==> src/rtl/xor_eval_pkg.sv <==
`default_nettype none
// ============================================================================
//  Module      : xor_eval_pkg
//  Description : Shared states, code constants and helpers for the XOR
//                network self-test sequencer.
//  Revision    : 1.0 - initial release
// ============================================================================
package xor_eval_pkg;

   typedef enum logic [2:0] {
      IDLE   = 3'd0,
      NN_RST = 3'd1,
      SETTLE = 3'd2,
      SAMPLE = 3'd3,
      DONE   = 3'd4
   } state_e;

   localparam int NUM_VECTORS = 4;

   localparam logic [1:0] CODE_CLASS0 = 2'b01;
   localparam logic [1:0] CODE_CLASS1 = 2'b10;

   function automatic logic is_onehot2(input logic [1:0] code);
      return (code == CODE_CLASS0) || (code == CODE_CLASS1);
   endfunction

endpackage
`default_nettype wire

==> src/rtl/xor_eval_sequencer_scoreboard.sv <==
`default_nettype none
// ============================================================================
//  Module      : xor_eval_scoreboard
//  Description : Scores one sampled network result per sample_en pulse and
//                accumulates pass count, per-vector mask and invalid flag.
//  Revision    : 1.0 - initial release
// ============================================================================
module xor_eval_scoreboard
   import xor_eval_pkg::*;
(
   input  logic       clk,
   input  logic       reset,
   input  logic       clear,
   input  logic       sample_en,
   input  logic [1:0] idx,
   input  logic [1:0] predicted,
   input  logic [1:0] expected,
   output logic [2:0] pass_count,
   output logic [3:0] result_mask,
   output logic       invalid_seen
);

   logic [2:0] pass_count_q, pass_count_d;
   logic [3:0] result_mask_q, result_mask_d;
   logic       invalid_seen_q, invalid_seen_d;
   logic       vec_pass;

   always_comb begin
      vec_pass       = (predicted == expected) && is_onehot2(predicted);
      pass_count_d   = pass_count_q;
      result_mask_d  = result_mask_q;
      invalid_seen_d = invalid_seen_q;
      if (clear) begin
         pass_count_d   = 3'd0;
         result_mask_d  = 4'd0;
         invalid_seen_d = 1'b0;
      end else if (sample_en) begin
         if (vec_pass) begin
            // Saturate so a stray extra sample can never wrap the count.
            if (pass_count_q != 3'(NUM_VECTORS)) begin
               pass_count_d = pass_count_q + 3'd1;
            end
            result_mask_d[idx] = 1'b1;
         end
         if (!is_onehot2(predicted)) begin
            invalid_seen_d = 1'b1;
         end
      end
   end

   always_ff @(posedge clk) begin
      if (reset) begin
         pass_count_q   <= 3'd0;
         result_mask_q  <= 4'd0;
         invalid_seen_q <= 1'b0;
      end else begin
         pass_count_q   <= pass_count_d;
         result_mask_q  <= result_mask_d;
         invalid_seen_q <= invalid_seen_d;
      end
   end

   assign pass_count   = pass_count_q;
   assign result_mask  = result_mask_q;
   assign invalid_seen = invalid_seen_q;

endmodule
`default_nettype wire

==> src/rtl/xor_eval_sequencer.sv <==
`default_nettype none
// ============================================================================
//  Module      : xor_eval_sequencer
//  Description : Sweeps the four XOR vectors through the network, waits out
//                the pipeline latency and scores each result.
//                XOR_EVAL_LOOP_EN: continuous sweeps with run/fail counters.
//  Revision    : 1.0 - initial release
// ============================================================================
module xor_eval_sequencer
   import xor_eval_pkg::*;
#(
   parameter int SETTLE_CYCLES = 100
) (
   input  logic        clk,
   input  logic        reset,
   input  logic        start,
   input  logic [1:0]  predicted,
   input  logic [1:0]  expected,
   output logic        x_input,
   output logic        y_input,
   output logic        nn_reset,
   output logic        busy,
   output logic        done,
   output logic [2:0]  pass_count,
   output logic [3:0]  result_mask,
   output logic        invalid_seen
`ifdef XOR_EVAL_LOOP_EN
   ,
   output logic [15:0] run_count,
   output logic [15:0] fail_runs
`endif
);

   localparam int CNT_W = (SETTLE_CYCLES > 1) ? $clog2(SETTLE_CYCLES) : 1;
   localparam logic [CNT_W-1:0] SETTLE_LAST = CNT_W'(SETTLE_CYCLES - 1);
   localparam logic [1:0]       IDX_LAST    = 2'(NUM_VECTORS - 1);

   state_e           state_q, state_d;
   logic [1:0]       idx_q, idx_d;
   logic [CNT_W-1:0] settle_cnt_q, settle_cnt_d;
   logic             sb_clear;
   logic             sb_sample;

   always_comb begin
      state_d      = state_q;
      idx_d        = idx_q;
      settle_cnt_d = settle_cnt_q;
      sb_clear     = 1'b0;
      case (state_q)
         IDLE: begin
            if (start) begin
               idx_d    = 2'd0;
               sb_clear = 1'b1;
               state_d  = NN_RST;
            end
         end
         NN_RST: begin
            settle_cnt_d = '0;
            state_d      = SETTLE;
         end
         SETTLE: begin
            if (settle_cnt_q == SETTLE_LAST) begin
               state_d = SAMPLE;
            end else begin
               settle_cnt_d = settle_cnt_q + 1'b1;
            end
         end
         SAMPLE: begin
            if (idx_q == IDX_LAST) begin
               state_d = DONE;
            end else begin
               idx_d   = idx_q + 2'd1;
               state_d = NN_RST;
            end
         end
         DONE: begin
`ifdef XOR_EVAL_LOOP_EN
            idx_d    = 2'd0;
            sb_clear = 1'b1;
            state_d  = NN_RST;
`else
            if (start) begin
               idx_d    = 2'd0;
               sb_clear = 1'b1;
               state_d  = NN_RST;
            end
`endif
         end
         default: state_d = IDLE;
      endcase
   end

   always_ff @(posedge clk) begin
      if (reset) begin
         state_q      <= IDLE;
         idx_q        <= 2'd0;
         settle_cnt_q <= '0;
      end else begin
         state_q      <= state_d;
         idx_q        <= idx_d;
         settle_cnt_q <= settle_cnt_d;
      end
   end

   // idx only moves on the NN_RST entry edge, so x/y are stable per vector.
   assign busy      = (state_q == NN_RST) || (state_q == SETTLE) || (state_q == SAMPLE);
   assign nn_reset  = (state_q == NN_RST);
   assign done      = (state_q == DONE);
   assign x_input   = busy & idx_q[0];
   assign y_input   = busy & idx_q[1];
   assign sb_sample = (state_q == SAMPLE);

   xor_eval_scoreboard u_scoreboard (
      .clk          (clk),
      .reset        (reset),
      .clear        (sb_clear),
      .sample_en    (sb_sample),
      .idx          (idx_q),
      .predicted    (predicted),
      .expected     (expected),
      .pass_count   (pass_count),
      .result_mask  (result_mask),
      .invalid_seen (invalid_seen)
   );

`ifdef XOR_EVAL_LOOP_EN
   logic [15:0] run_count_q, run_count_d;
   logic [15:0] fail_runs_q, fail_runs_d;

   // DONE lasts one cycle in loop mode, so results are final exactly then.
   always_comb begin
      run_count_d = run_count_q;
      fail_runs_d = fail_runs_q;
      if (state_q == DONE) begin
         if (run_count_q != 16'hFFFF) begin
            run_count_d = run_count_q + 16'd1;
         end
         if ((pass_count != 3'(NUM_VECTORS)) && (fail_runs_q != 16'hFFFF)) begin
            fail_runs_d = fail_runs_q + 16'd1;
         end
      end
   end

   always_ff @(posedge clk) begin
      if (reset) begin
         run_count_q <= 16'd0;
         fail_runs_q <= 16'd0;
      end else begin
         run_count_q <= run_count_d;
         fail_runs_q <= fail_runs_d;
      end
   end

   assign run_count = run_count_q;
   assign fail_runs = fail_runs_q;
`endif

endmodule
`default_nettype wire
==> config.mk <==
export PLATFORM = ihp-sg13g2
export DESIGN_NAME = xor_eval_sequencer
export DESIGN_NICKNAME = d
export VERILOG_FILES = /design/src/rtl/xor_eval_pkg.sv /design/src/rtl/xor_eval_sequencer_scoreboard.sv /design/src/rtl/xor_eval_sequencer.sv
export SDC_FILE = /design/constraint.sdc
export NUM_CORES = 1
export LEC_CHECK = 0
export BUFFER_PORTS_ARGS = -buffer_cell sg13g2_buf_2
export CAP_MARGIN = 0
export CORE_AREA = 20 20 111 114
export CTS_CLUSTER_SIZE = 4
export DETAILED_ROUTE_END_ITERATION = 10
export DIE_AREA = 0 0 131 134
export PLACE_DENSITY = 0.4
export SYNTH_ARGS = -nofsm -noshare
export SYNTH_HDL_FRONTEND = slang
export SYNTH_HIERARCHICAL = 1
export SYNTH_SLANG_ARGS = --single-unit
==> constraint.sdc <==
create_clock -name clk -period 1.5 [get_ports clk]
set_input_delay 0.3 -clock clk [delete_from_list [all_inputs] [get_ports clk]]
set_output_delay 0.3 -clock clk [all_outputs]
set_load 0.05 [all_outputs]
==> impl_metrics.ini, run 1 <==
[status]
outcome = finished clean

[worst_setup_path]
endpoint_kind = primary output
critical_path_class = flop to primary output
r2r-start = state_q[0]
crit_fanout = 8
crit_slowest_cell = dfrbpq_1
crit_path_start = state_q[0]
crit_required_ns = 1.20
worstPathCellList = nor2_1 > nor3_1 > buf_2
arrival_ns = 0.96
critPathBufInv = 1
r2r_slack_ns = 0.31
path_delay_family = flip-flops
max_stage_delay_ns = 0.30
crit_path_start_kind = flop

[clocking]
cts_setup_buffers = 0
hold_buffers = 0
cts_num_sinks = 20
clock_path_buffers = 2
clkTransAtPathRegs_ns = 0.04
cts-buffers-inserted = 5
htreeDepth = 2
root_buffer = buf_4
cts_tree = built
cts_resized = 0
clock_latency_ns = 0.19

[layout]
insertedDiodeCount = 0
drive_above_1_share = 0.2036
finalNetCount = 176
postLayoutCoreUtil = 0.2890
multiInputGateArea_um2 = 945.3
seqCellArea_um2 = 979.8
layout_common_cells = dfrbpq_1 (20), tiehi (20), buf_2 (19)
syn2layout_area_growth_pct = 19.95
fin_cells = 167
final_area_um2 = 2379
fillCellCount = 573

[die]
num_rows = 24
start_util = 0.2410
ios = 20
nWellTaps = 0
core_um2 = 8230
die_area_um2 = 17550
die_w_um = 131
die_h_um = 134

[sta]
worst_pin_slew_ns = 0.2854
relSlewSlack = 0.8862
fmax_ghz = 0.7927
tns_ns = 0
rsz0062_at_grt = no
fin_crit_sh = 0.8410
hold_viol = 0
fin_worst_skew_ns = 0.004330
fin_crit_ns = 1.262
timing.final.ws_setup_ns = 0.2384
maxSlewViolCount = 0
setup_viol = 0
drv_fanout = 0

[global_route]
grt_pass1_vias = 964
antenna_found_initial = 0
grt_usage = 0.03049
grt_pass1_wl_um = 5860
grt_overflow = 0
grt_max_degree = 9

[drt]
metal2_length_um = 2017
drc = 0
dr_wl_metal4_um = 39
dr_wl_metal3_um = 1578
num_vias = 931
dr.max_layer_used = Metal4
first_pass_iters = 4
final_antenna_net_count = 0
avgRoutedWirePerCell_um = 21.76
via_per_inst = 5.575
drt_iter0_markers = 48
drt-total-wl_um = 3634

[placed_design]
post-place-ws_ns = 0.3522
placed_area_um2 = 2306
place_congestion = 0.4726
dp.cells = 162
numPortBuffers = 19
dp_hpwl_um = 2893

[yosys]
yosysSeqAreaShare = 0.4941
synth_warnings = 4
ys_ff_latch = 20
synth_top_cells_by_area = dfrbpq_1 (49%), nor2_1 (4.8%), o21ai_1 (3.7%)
synth_cell_type_count = 30
syn-cell-area_um2 = 1983
synth_top_area_frac = 0.4941
avgSynthCellArea_um2 = 16.26
synthCells = 122
yosys.area.top_type = dfrbpq_1

[hold_path]
hp-class = flop to flop
hp-start = u_scoreboard/result_mask[2]

[power_and_ir_drop]
ir_drop_mv = 3.393
power_density_nw_per_um2 = 507.2
p_leak_nw = 368.7

[flow_run]
maxCapViolCount = 0
cells in the mapped netlist (all sizes together):
library cell / number
a21oi: 7
a221oi: 2
a22oi: 2
and2: 5
and4: 1
buf: 1
dfrbpq: 20
inv: 6
mux2: 2
nand2: 8
nand2b: 4
nand3: 5
nand3b: 2
nand4: 2
nor2: 14
nor2b: 6
nor3: 8
nor4: 6
o21ai: 8
or2: 3
or3: 3
tiehi: 2
xnor2: 5
worst min-delay path: cells and delay by family (launching register included):
| family | cells | cell delay (ns) |
|---|---|---|
| flops | 1 | 0.18 |
| simple gates | 1 | 0.04 |
| compound gates | 1 | 0.04 |
flip-flops by register name, indices dropped and copies added (netlist names):
name,flops
state_q,3
idx_q,2
u_scoreboard/invalid_seen,1
u_scoreboard/result_mask,4
u_scoreboard/pass_count,3
settle_cnt_q,7
through the flow:
step	hold slack [ns]	total power, W
after floorplan	0.2936	0.0009210
after global placement	0.2760	0.0009767
after detailed placement	0.2782	0.0009758
after CTS	0.2903	0.001222
after global routing	0.3071	0.001262
final	0.2845	0.001207
power by group:
part	switching (W)	internal, W
clock network	0.000118	0.000123
registers	0.0000303	0.000759
logic	0.000122	0.0000543
total	0.000270	0.000936
final cells by class:
type                            instances  area share
Sequential cell                        20      0.4119
Multi-Input combinational cell         93      0.3974
Timing Repair Buffer                   23     0.08467
Tie cell                               20     0.06102
Clock buffer                            5     0.03051
Inverter                                6     0.01449
path summary, 6_finish.rpt:
path,to,cells after the start
worst max-delay path,y_input,3
worst max register to register,u_scoreboard/result_mask[2],6
worst min register to register,u_scoreboard/result_mask[2],2
worst min-delay path,u_scoreboard/result_mask[2],2
logic make-up after synthesis:
kind of cell / share of synthesized area
xor gates and xnor gates: 0.03660
other: 0.007320
muxes: 0.01830
and+or+nand+nor: 0.3276
AOI/OAI and AO/OA: 0.09420
DFF: 0.4941
buffers and inverters: 0.02196
metal layers:
layer	global-route usage	vias to the layer above
Metal5	0	-
Metal4	0	0
Metal3	0.04793	12
Metal2	0.07828	403
Metal1	-	516
Note: power is estimated with default switching activity, not from simulation.
==> run 2, diff against run 1 <==
Clock period 1.5 ns to 1.2 ns, I/O delays scaled along.
==> run 2 against run 1 <==
  * Clock skew down 0.00094 ns
  * Final cell count up 3.6%
  * Cell area up 3.1%
  * Hold slack worse by 0.0033 ns
  * Sequential power up 24%
  * Utilization up 0.88 points
  * Worst setup slack worse by 0.14 ns
  * Flip-flop and latch count unchanged
  * Die area unchanged
  * Sequential share of layout area down 1.1 points
  * Highest routed layer unchanged
==> impl_metrics.ini, run 2 (synthesis gave the netlist of run 1 again) <==
[sta]
drv_fanout = 0
hold_viol = 0
relSlewSlack = 0.9252
fin_crit_sh = 0.9150
rsz0062_at_grt = no
fin_crit_ns = 1.098
maxSlewViolCount = 0
fin_worst_skew_ns = 0.003387
worst_pin_slew_ns = 0.1876
fmax_ghz = 0.9107
tns_ns = 0
setup_viol = 0

[placed_design]
dp.cells = 168
placed_area_um2 = 2357
place_congestion = 0.4640
dp_hpwl_um = 2959
numPortBuffers = 19

[power_and_ir_drop]
ir_drop_mv = 11.50
p_leak_nw = 366.8
power_density_nw_per_um2 = 626.4

[worst_setup_path]
critical_path_class = flop to primary output
arrival_ns = 0.86
crit_fanout = 4
crit_required_ns = 0.96
crit_path_start_kind = flop
r2r_slack_ns = 0.24
endpoint_kind = primary output

[layout]
finalNetCount = 182
fin_cells = 173
final_common_cell = tiehi
syn2layout_area_growth_pct = 23.60
postLayoutCoreUtil = 0.2978
drive_above_1_share = 0.2197
largest_reg_flops = 7
layout_common_cells = tiehi (20), dfrbpq_1 (19), buf_2 (18)
insertedDiodeCount = 0
largest_register = settle_cnt_q
final_area_um2 = 2451

[clocking]
root_buffer = buf_4
hold_buffers = 0
cts-buffers-inserted = 5
clock_path_buffers = 2
clkTransAtPathRegs_ns = 0.04
htreeDepth = 2
cts_num_sinks = 20
cts_tree = built
clock_latency_ns = 0.19

[die]
core_um2 = 8230
start_util = 0.2410
die_w_um = 131
nWellTaps = 0
ios = 20
num_rows = 24
die_h_um = 134
die_area_um2 = 17550

[drt]
drt_iter0_markers = 26
first_pass_iters = 4
via_per_inst = 5.358
num_vias = 927
drc = 0
drt-total-wl_um = 3622
avgRoutedWirePerCell_um = 20.94
final_antenna_net_count = 0

[global_route]
grt_overflow = 0
grt_usage = 0.03038
grt_max_degree = 9
antenna_found_initial = 0
grt_pass1_wl_um = 5767
grt_pass1_vias = 986

[hold_path]
hp-class = input pin to flop

[status]
outcome = finished clean

[flow_run]
maxCapViolCount = 0
==> run 2: cell types whose count changed in the layout (fill, tap and decap cells not counted) <==
cell	previous run	this run
nor3_1	7	5
buf_2	19	18
buf_4	5	7
nor3_2	1	3
buf_1	4	9
dfrbpq_1	20	19
dfrbpq_2	0	1
==> run 2: where the power goes <==
part	internal [W]	switching [W]
clock	0.000153	0.000146
combinational	0.0000844	0.000171
sequential	0.000951	0.0000307
==> run 2: cell type report <==
| class | count | area (um2) |
|---|---|---|
| Tie cell | 20 | 145.2 |
| Sequential cell | 20 | 981.6 |
| Multi-Input combinational cell | 93 | 959.8 |
| Timing Repair Buffer | 29 | 257.6 |
| Inverter | 6 | 34.47 |
| Fill cell | 565 | 5779 |
| Clock buffer | 5 | 72.58 |
==> run 2: stage by stage <==
step / power, W / setup WS, ns / hold WS [ns]
floorplan: 0.001154 / 0.08104 / 0.2927
global placement: 0.001243 / 0.1956 / 0.2777
detailed placement: 0.001243 / 0.1822 / 0.2750
CTS: 0.001549 / 0.02068 / 0.2726
global route: 0.001609 / 0.02524 / 0.2794
finish: 0.001536 / 0.1020 / 0.2813
==> run 2: worst paths after layout <==
check                              startpoint                     endpoint  cells past startpoint
setup / recovery                   state_q[0]                         done                      4
hold / removal                          start                   state_q[2]                      3
setup reg to reg                   state_q[0]   u_scoreboard/pass_count[0]                      5
hold reg to reg   u_scoreboard/result_mask[2]  u_scoreboard/result_mask[2]                      2
==> run 2: timing repair <==
| action | in CTS | in global routing |
|---|---|---|
| setup buffers | 0 | 0 |
| resized for setup | 0 | 5 |
| endpoints found under the setup margin | 0 | 3 |
==> run 2: critical path: stages, from the launching register on <==
cell and delay [ns]:
dfrbpq_1 0.21, nor2_1 0.10, buf_2 0.11, and2_1 0.11, buf_4 0.14
==> run 2: per-layer routing <==
metal / track usage / vias up / routed length, um
Metal3: 0.04973 / 4 / 1620
Metal5: 0 / - / 0
Metal1: - / 526 / -
Metal4: 0 / 0 / 32
Metal2: 0.07525 / 397 / 1968
==> run 3, diff against run 2 <==
Settings changed: ABC_AREA set to 1, CORE_AREA 20 20 111 114 to 20 20 113 116, DIE_AREA 0 0 131 134 to 0 0 133 136.
==> run 3 against run 2 <==
  * Critical endpoint is now u_scoreboard/result_mask[1]
  * Synthesized area up 4.9%
  * Count of clock-buffer cells in the layout unchanged
  * Maximum frequency up 0.36%
  * Final cell count up 12%
  * Utilization up 0.16 points
  * Clock power up 1%
==> impl_metrics.ini, run 3 <==
[yosys]
yosysSeqAreaShare = 0.4708
yosys.area.top_type = dfrbpq_1
synth_common_cells = inv_1 (22), dfrbpq_1 (20), nor2_1 (19), nand2_1 (14), a21oi_1 (13)
synth_warnings = 4
synthFlopType = dfrbpq_1
synth_cell_type_count = 22
synth_top_area_frac = 0.4708
syn-cell-area_um2 = 2081
synthCells = 148
ys_ff_latch = 20
synth_top_cells_by_area = dfrbpq_1 (47%), nor2_1 (6.6%), inv_1 (5.8%)
avgSynthCellArea_um2 = 14.06
yosysMostFrequentCell = inv_1

[global_route]
grt_overflow = 0
grt_usage = 0.02935
grt_pass1_vias = 988
grt_pass1_wl_um = 5738
antenna_found_initial = 0
grt_max_degree = 9

[power_and_ir_drop]
ir_drop_mv = 3.335
power_density_nw_per_um2 = 635.3
internal_power_w = 0.001192
p_leak_nw = 369.6
pwr-share-clk = 0.189
pwr-share-comb = 0.203
power_frac_seq = 0.608
swShare = 0.2541
switching_power_w = 0.0004062

[layout]
largest_reg_flops = 7
layout_common_cells = inv_1 (21), dfrbpq_1 (20), tiehi (20)
postLayoutCoreUtil = 0.2994
fin_cells = 194
multiInputGateArea_um2 = 916.3
insertedDiodeCount = 0
syn2layout_area_growth_pct = 20.92
drive_above_1_share = 0.2990
final_common_cell = inv_1
final_area_um2 = 2517
fillCellCount = 597
largest_register = settle_cnt_q
finalNetCount = 203
seqCellArea_um2 = 979.8

[worst_setup_path]
worstPathCellList = inv_1 > nand3_1 > inv_1 > inv_2 > a21oi_2 > buf_1 > nand3_1 > a21oi_1
crit_path_start_kind = flop
crit_fanout = 7
endpoint_kind = flop
crit_required_ns = 1.26
max_stage_delay_ns = 0.26
critical_path_class = flop to flop
arrival_ns = 1.15
crit_slowest_cell = dfrbpq_1

[clocking]
clock_latency_ns = 0.19
hold_buffers = 0
htreeDepth = 2
cts-buffers-inserted = 5
cts_num_sinks = 20
clock_path_buffers = 2
clkTransAtPathRegs_ns = 0.04
root_buffer = buf_4
cts_tree = built

[die]
die_area_um2 = 18090
core_um2 = 8404
ios = 20
nWellTaps = 0
start_util = 0.2476
num_rows = 24
die_w_um = 133
die_h_um = 136

[sta]
fin_crit_ns = 1.094
relSlewSlack = 0.8899
hold_viol = 0
fmax_ghz = 0.9140
timing.final.ws_setup_ns = 0.1059
maxSlewViolCount = 0
whs_ns = 0.2341
fin_crit_sh = 0.9117
setup_viol = 0
worst_pin_slew_ns = 0.2761
drv_fanout = 0
fin_worst_skew_ns = 0.005400

[drt]
drt-total-wl_um = 3577
via_per_inst = 4.856
drc = 0
avgRoutedWirePerCell_um = 18.44
num_vias = 942
drt_iter0_markers = 28
final_antenna_net_count = 0
dr_wl_metal3_um = 1460
metal2_length_um = 2099
dr_wl_metal4_um = 17
first_pass_iters = 4

[flow_run]
maxCapViolCount = 0

[placed_design]
dp_hpwl_um = 2923
numPortBuffers = 19
dp.cells = 186
place_congestion = 0.4781
placed_area_um2 = 2391
post-place-ws_ns = 0.1101

[status]
outcome = finished clean

[hold_path]
hp-class = input pin to flop
==> run 3: changes by cell type in the layout (fill, tap and decap cells not counted), sizes merged, moves of 3 or more <==
cell,change
inv,+24
buf,-6
a21oi,+8
nand3,+4
nor2,+7
nand2,+16
o21ai,-3
nor4,-6
and2,-5
xnor2,-5
or3,-3
or2,-3
==> run 3: metrics by stage <==
stage | TNS (ns) | power [W]
floorplan | 0 | 0.001207
global placement | 0 | 0.001299
detailed placement | 0 | 0.001297
CTS | 0 | 0.001611
global route | -0.003172 | 0.001681
finish | 0 | 0.001599
==> run 3: path summary, 6_finish.rpt <==
check	slack, ns	endpoint	startpoint	cells past startpoint
setup / recovery	0.11	u_scoreboard/result_mask[1]	state_q[2]	8
hold / removal	0.23	settle_cnt_q[0]	reset	2
setup reg to reg	0.11	u_scoreboard/result_mask[1]	state_q[2]	8
hold reg to reg	0.29	u_scoreboard/result_mask[3]	u_scoreboard/result_mask[3]	2
==> run 3: timing repair <==
item | 4_1_cts | 5_1_grt
setup endpoints to repair | 0 | 4
resized for setup | 0 | 6
setup buffers | 0 | 3
==> run 3: metal layers <==
layer / vias up / share of wire / GRT usage
Metal5: - / 0 / 0
Metal4: 0 / 0.0048 / 0
Metal3: 4 / 0.41 / 0.04438
Metal2: 385 / 0.59 / 0.07775
Metal1: 553 / - / -
==> run 3: cell families (layout without fill, tap and decap cells) <==
| logic type | Yosys count | in the layout | synth area share |
|---|---|---|---|
| AOI/OAI and AO/OA | 21 | 21 | 0.09763 |
| and+or+nand+nor | 75 | 75 | 0.3339 |
| other | 2 | 20 | 0.006975 |
| DFF | 20 | 20 | 0.4708 |
| buffers and inverters | 30 | 58 | 0.09067 |
==> run 3: area by class of cell <==
type / instances / share of cell area
Clock buffer: 5 / 0.02884
Inverter: 30 / 0.07570
Multi-Input combinational cell: 96 / 0.3641
Sequential cell: 20 / 0.3893
Tie cell: 20 / 0.05768
Timing Repair Buffer: 23 / 0.08435
==> run 3: critical path, delay by kind of cell, from the launching register on <==
family | cells | cell delay, ns
AOI/OAI and AO/OA | 2 | 0.19
buffers and inverters | 4 | 0.32
and+or+nand+nor | 2 | 0.19
DFF | 1 | 0.26
==> run 3: power by group through the flow <==
stage / clock network (W) / logic, W / registers, W
finish: 0.000303 / 0.000324 / 0.000972
global placement: 0 / 0.000317 / 0.000982
CTS: 0.000325 / 0.000314 / 0.000972
detailed placement: 0 / 0.000313 / 0.000984
floorplan: 0 / 0.000227 / 0.000980
global route: 0.000349 / 0.000356 / 0.000976
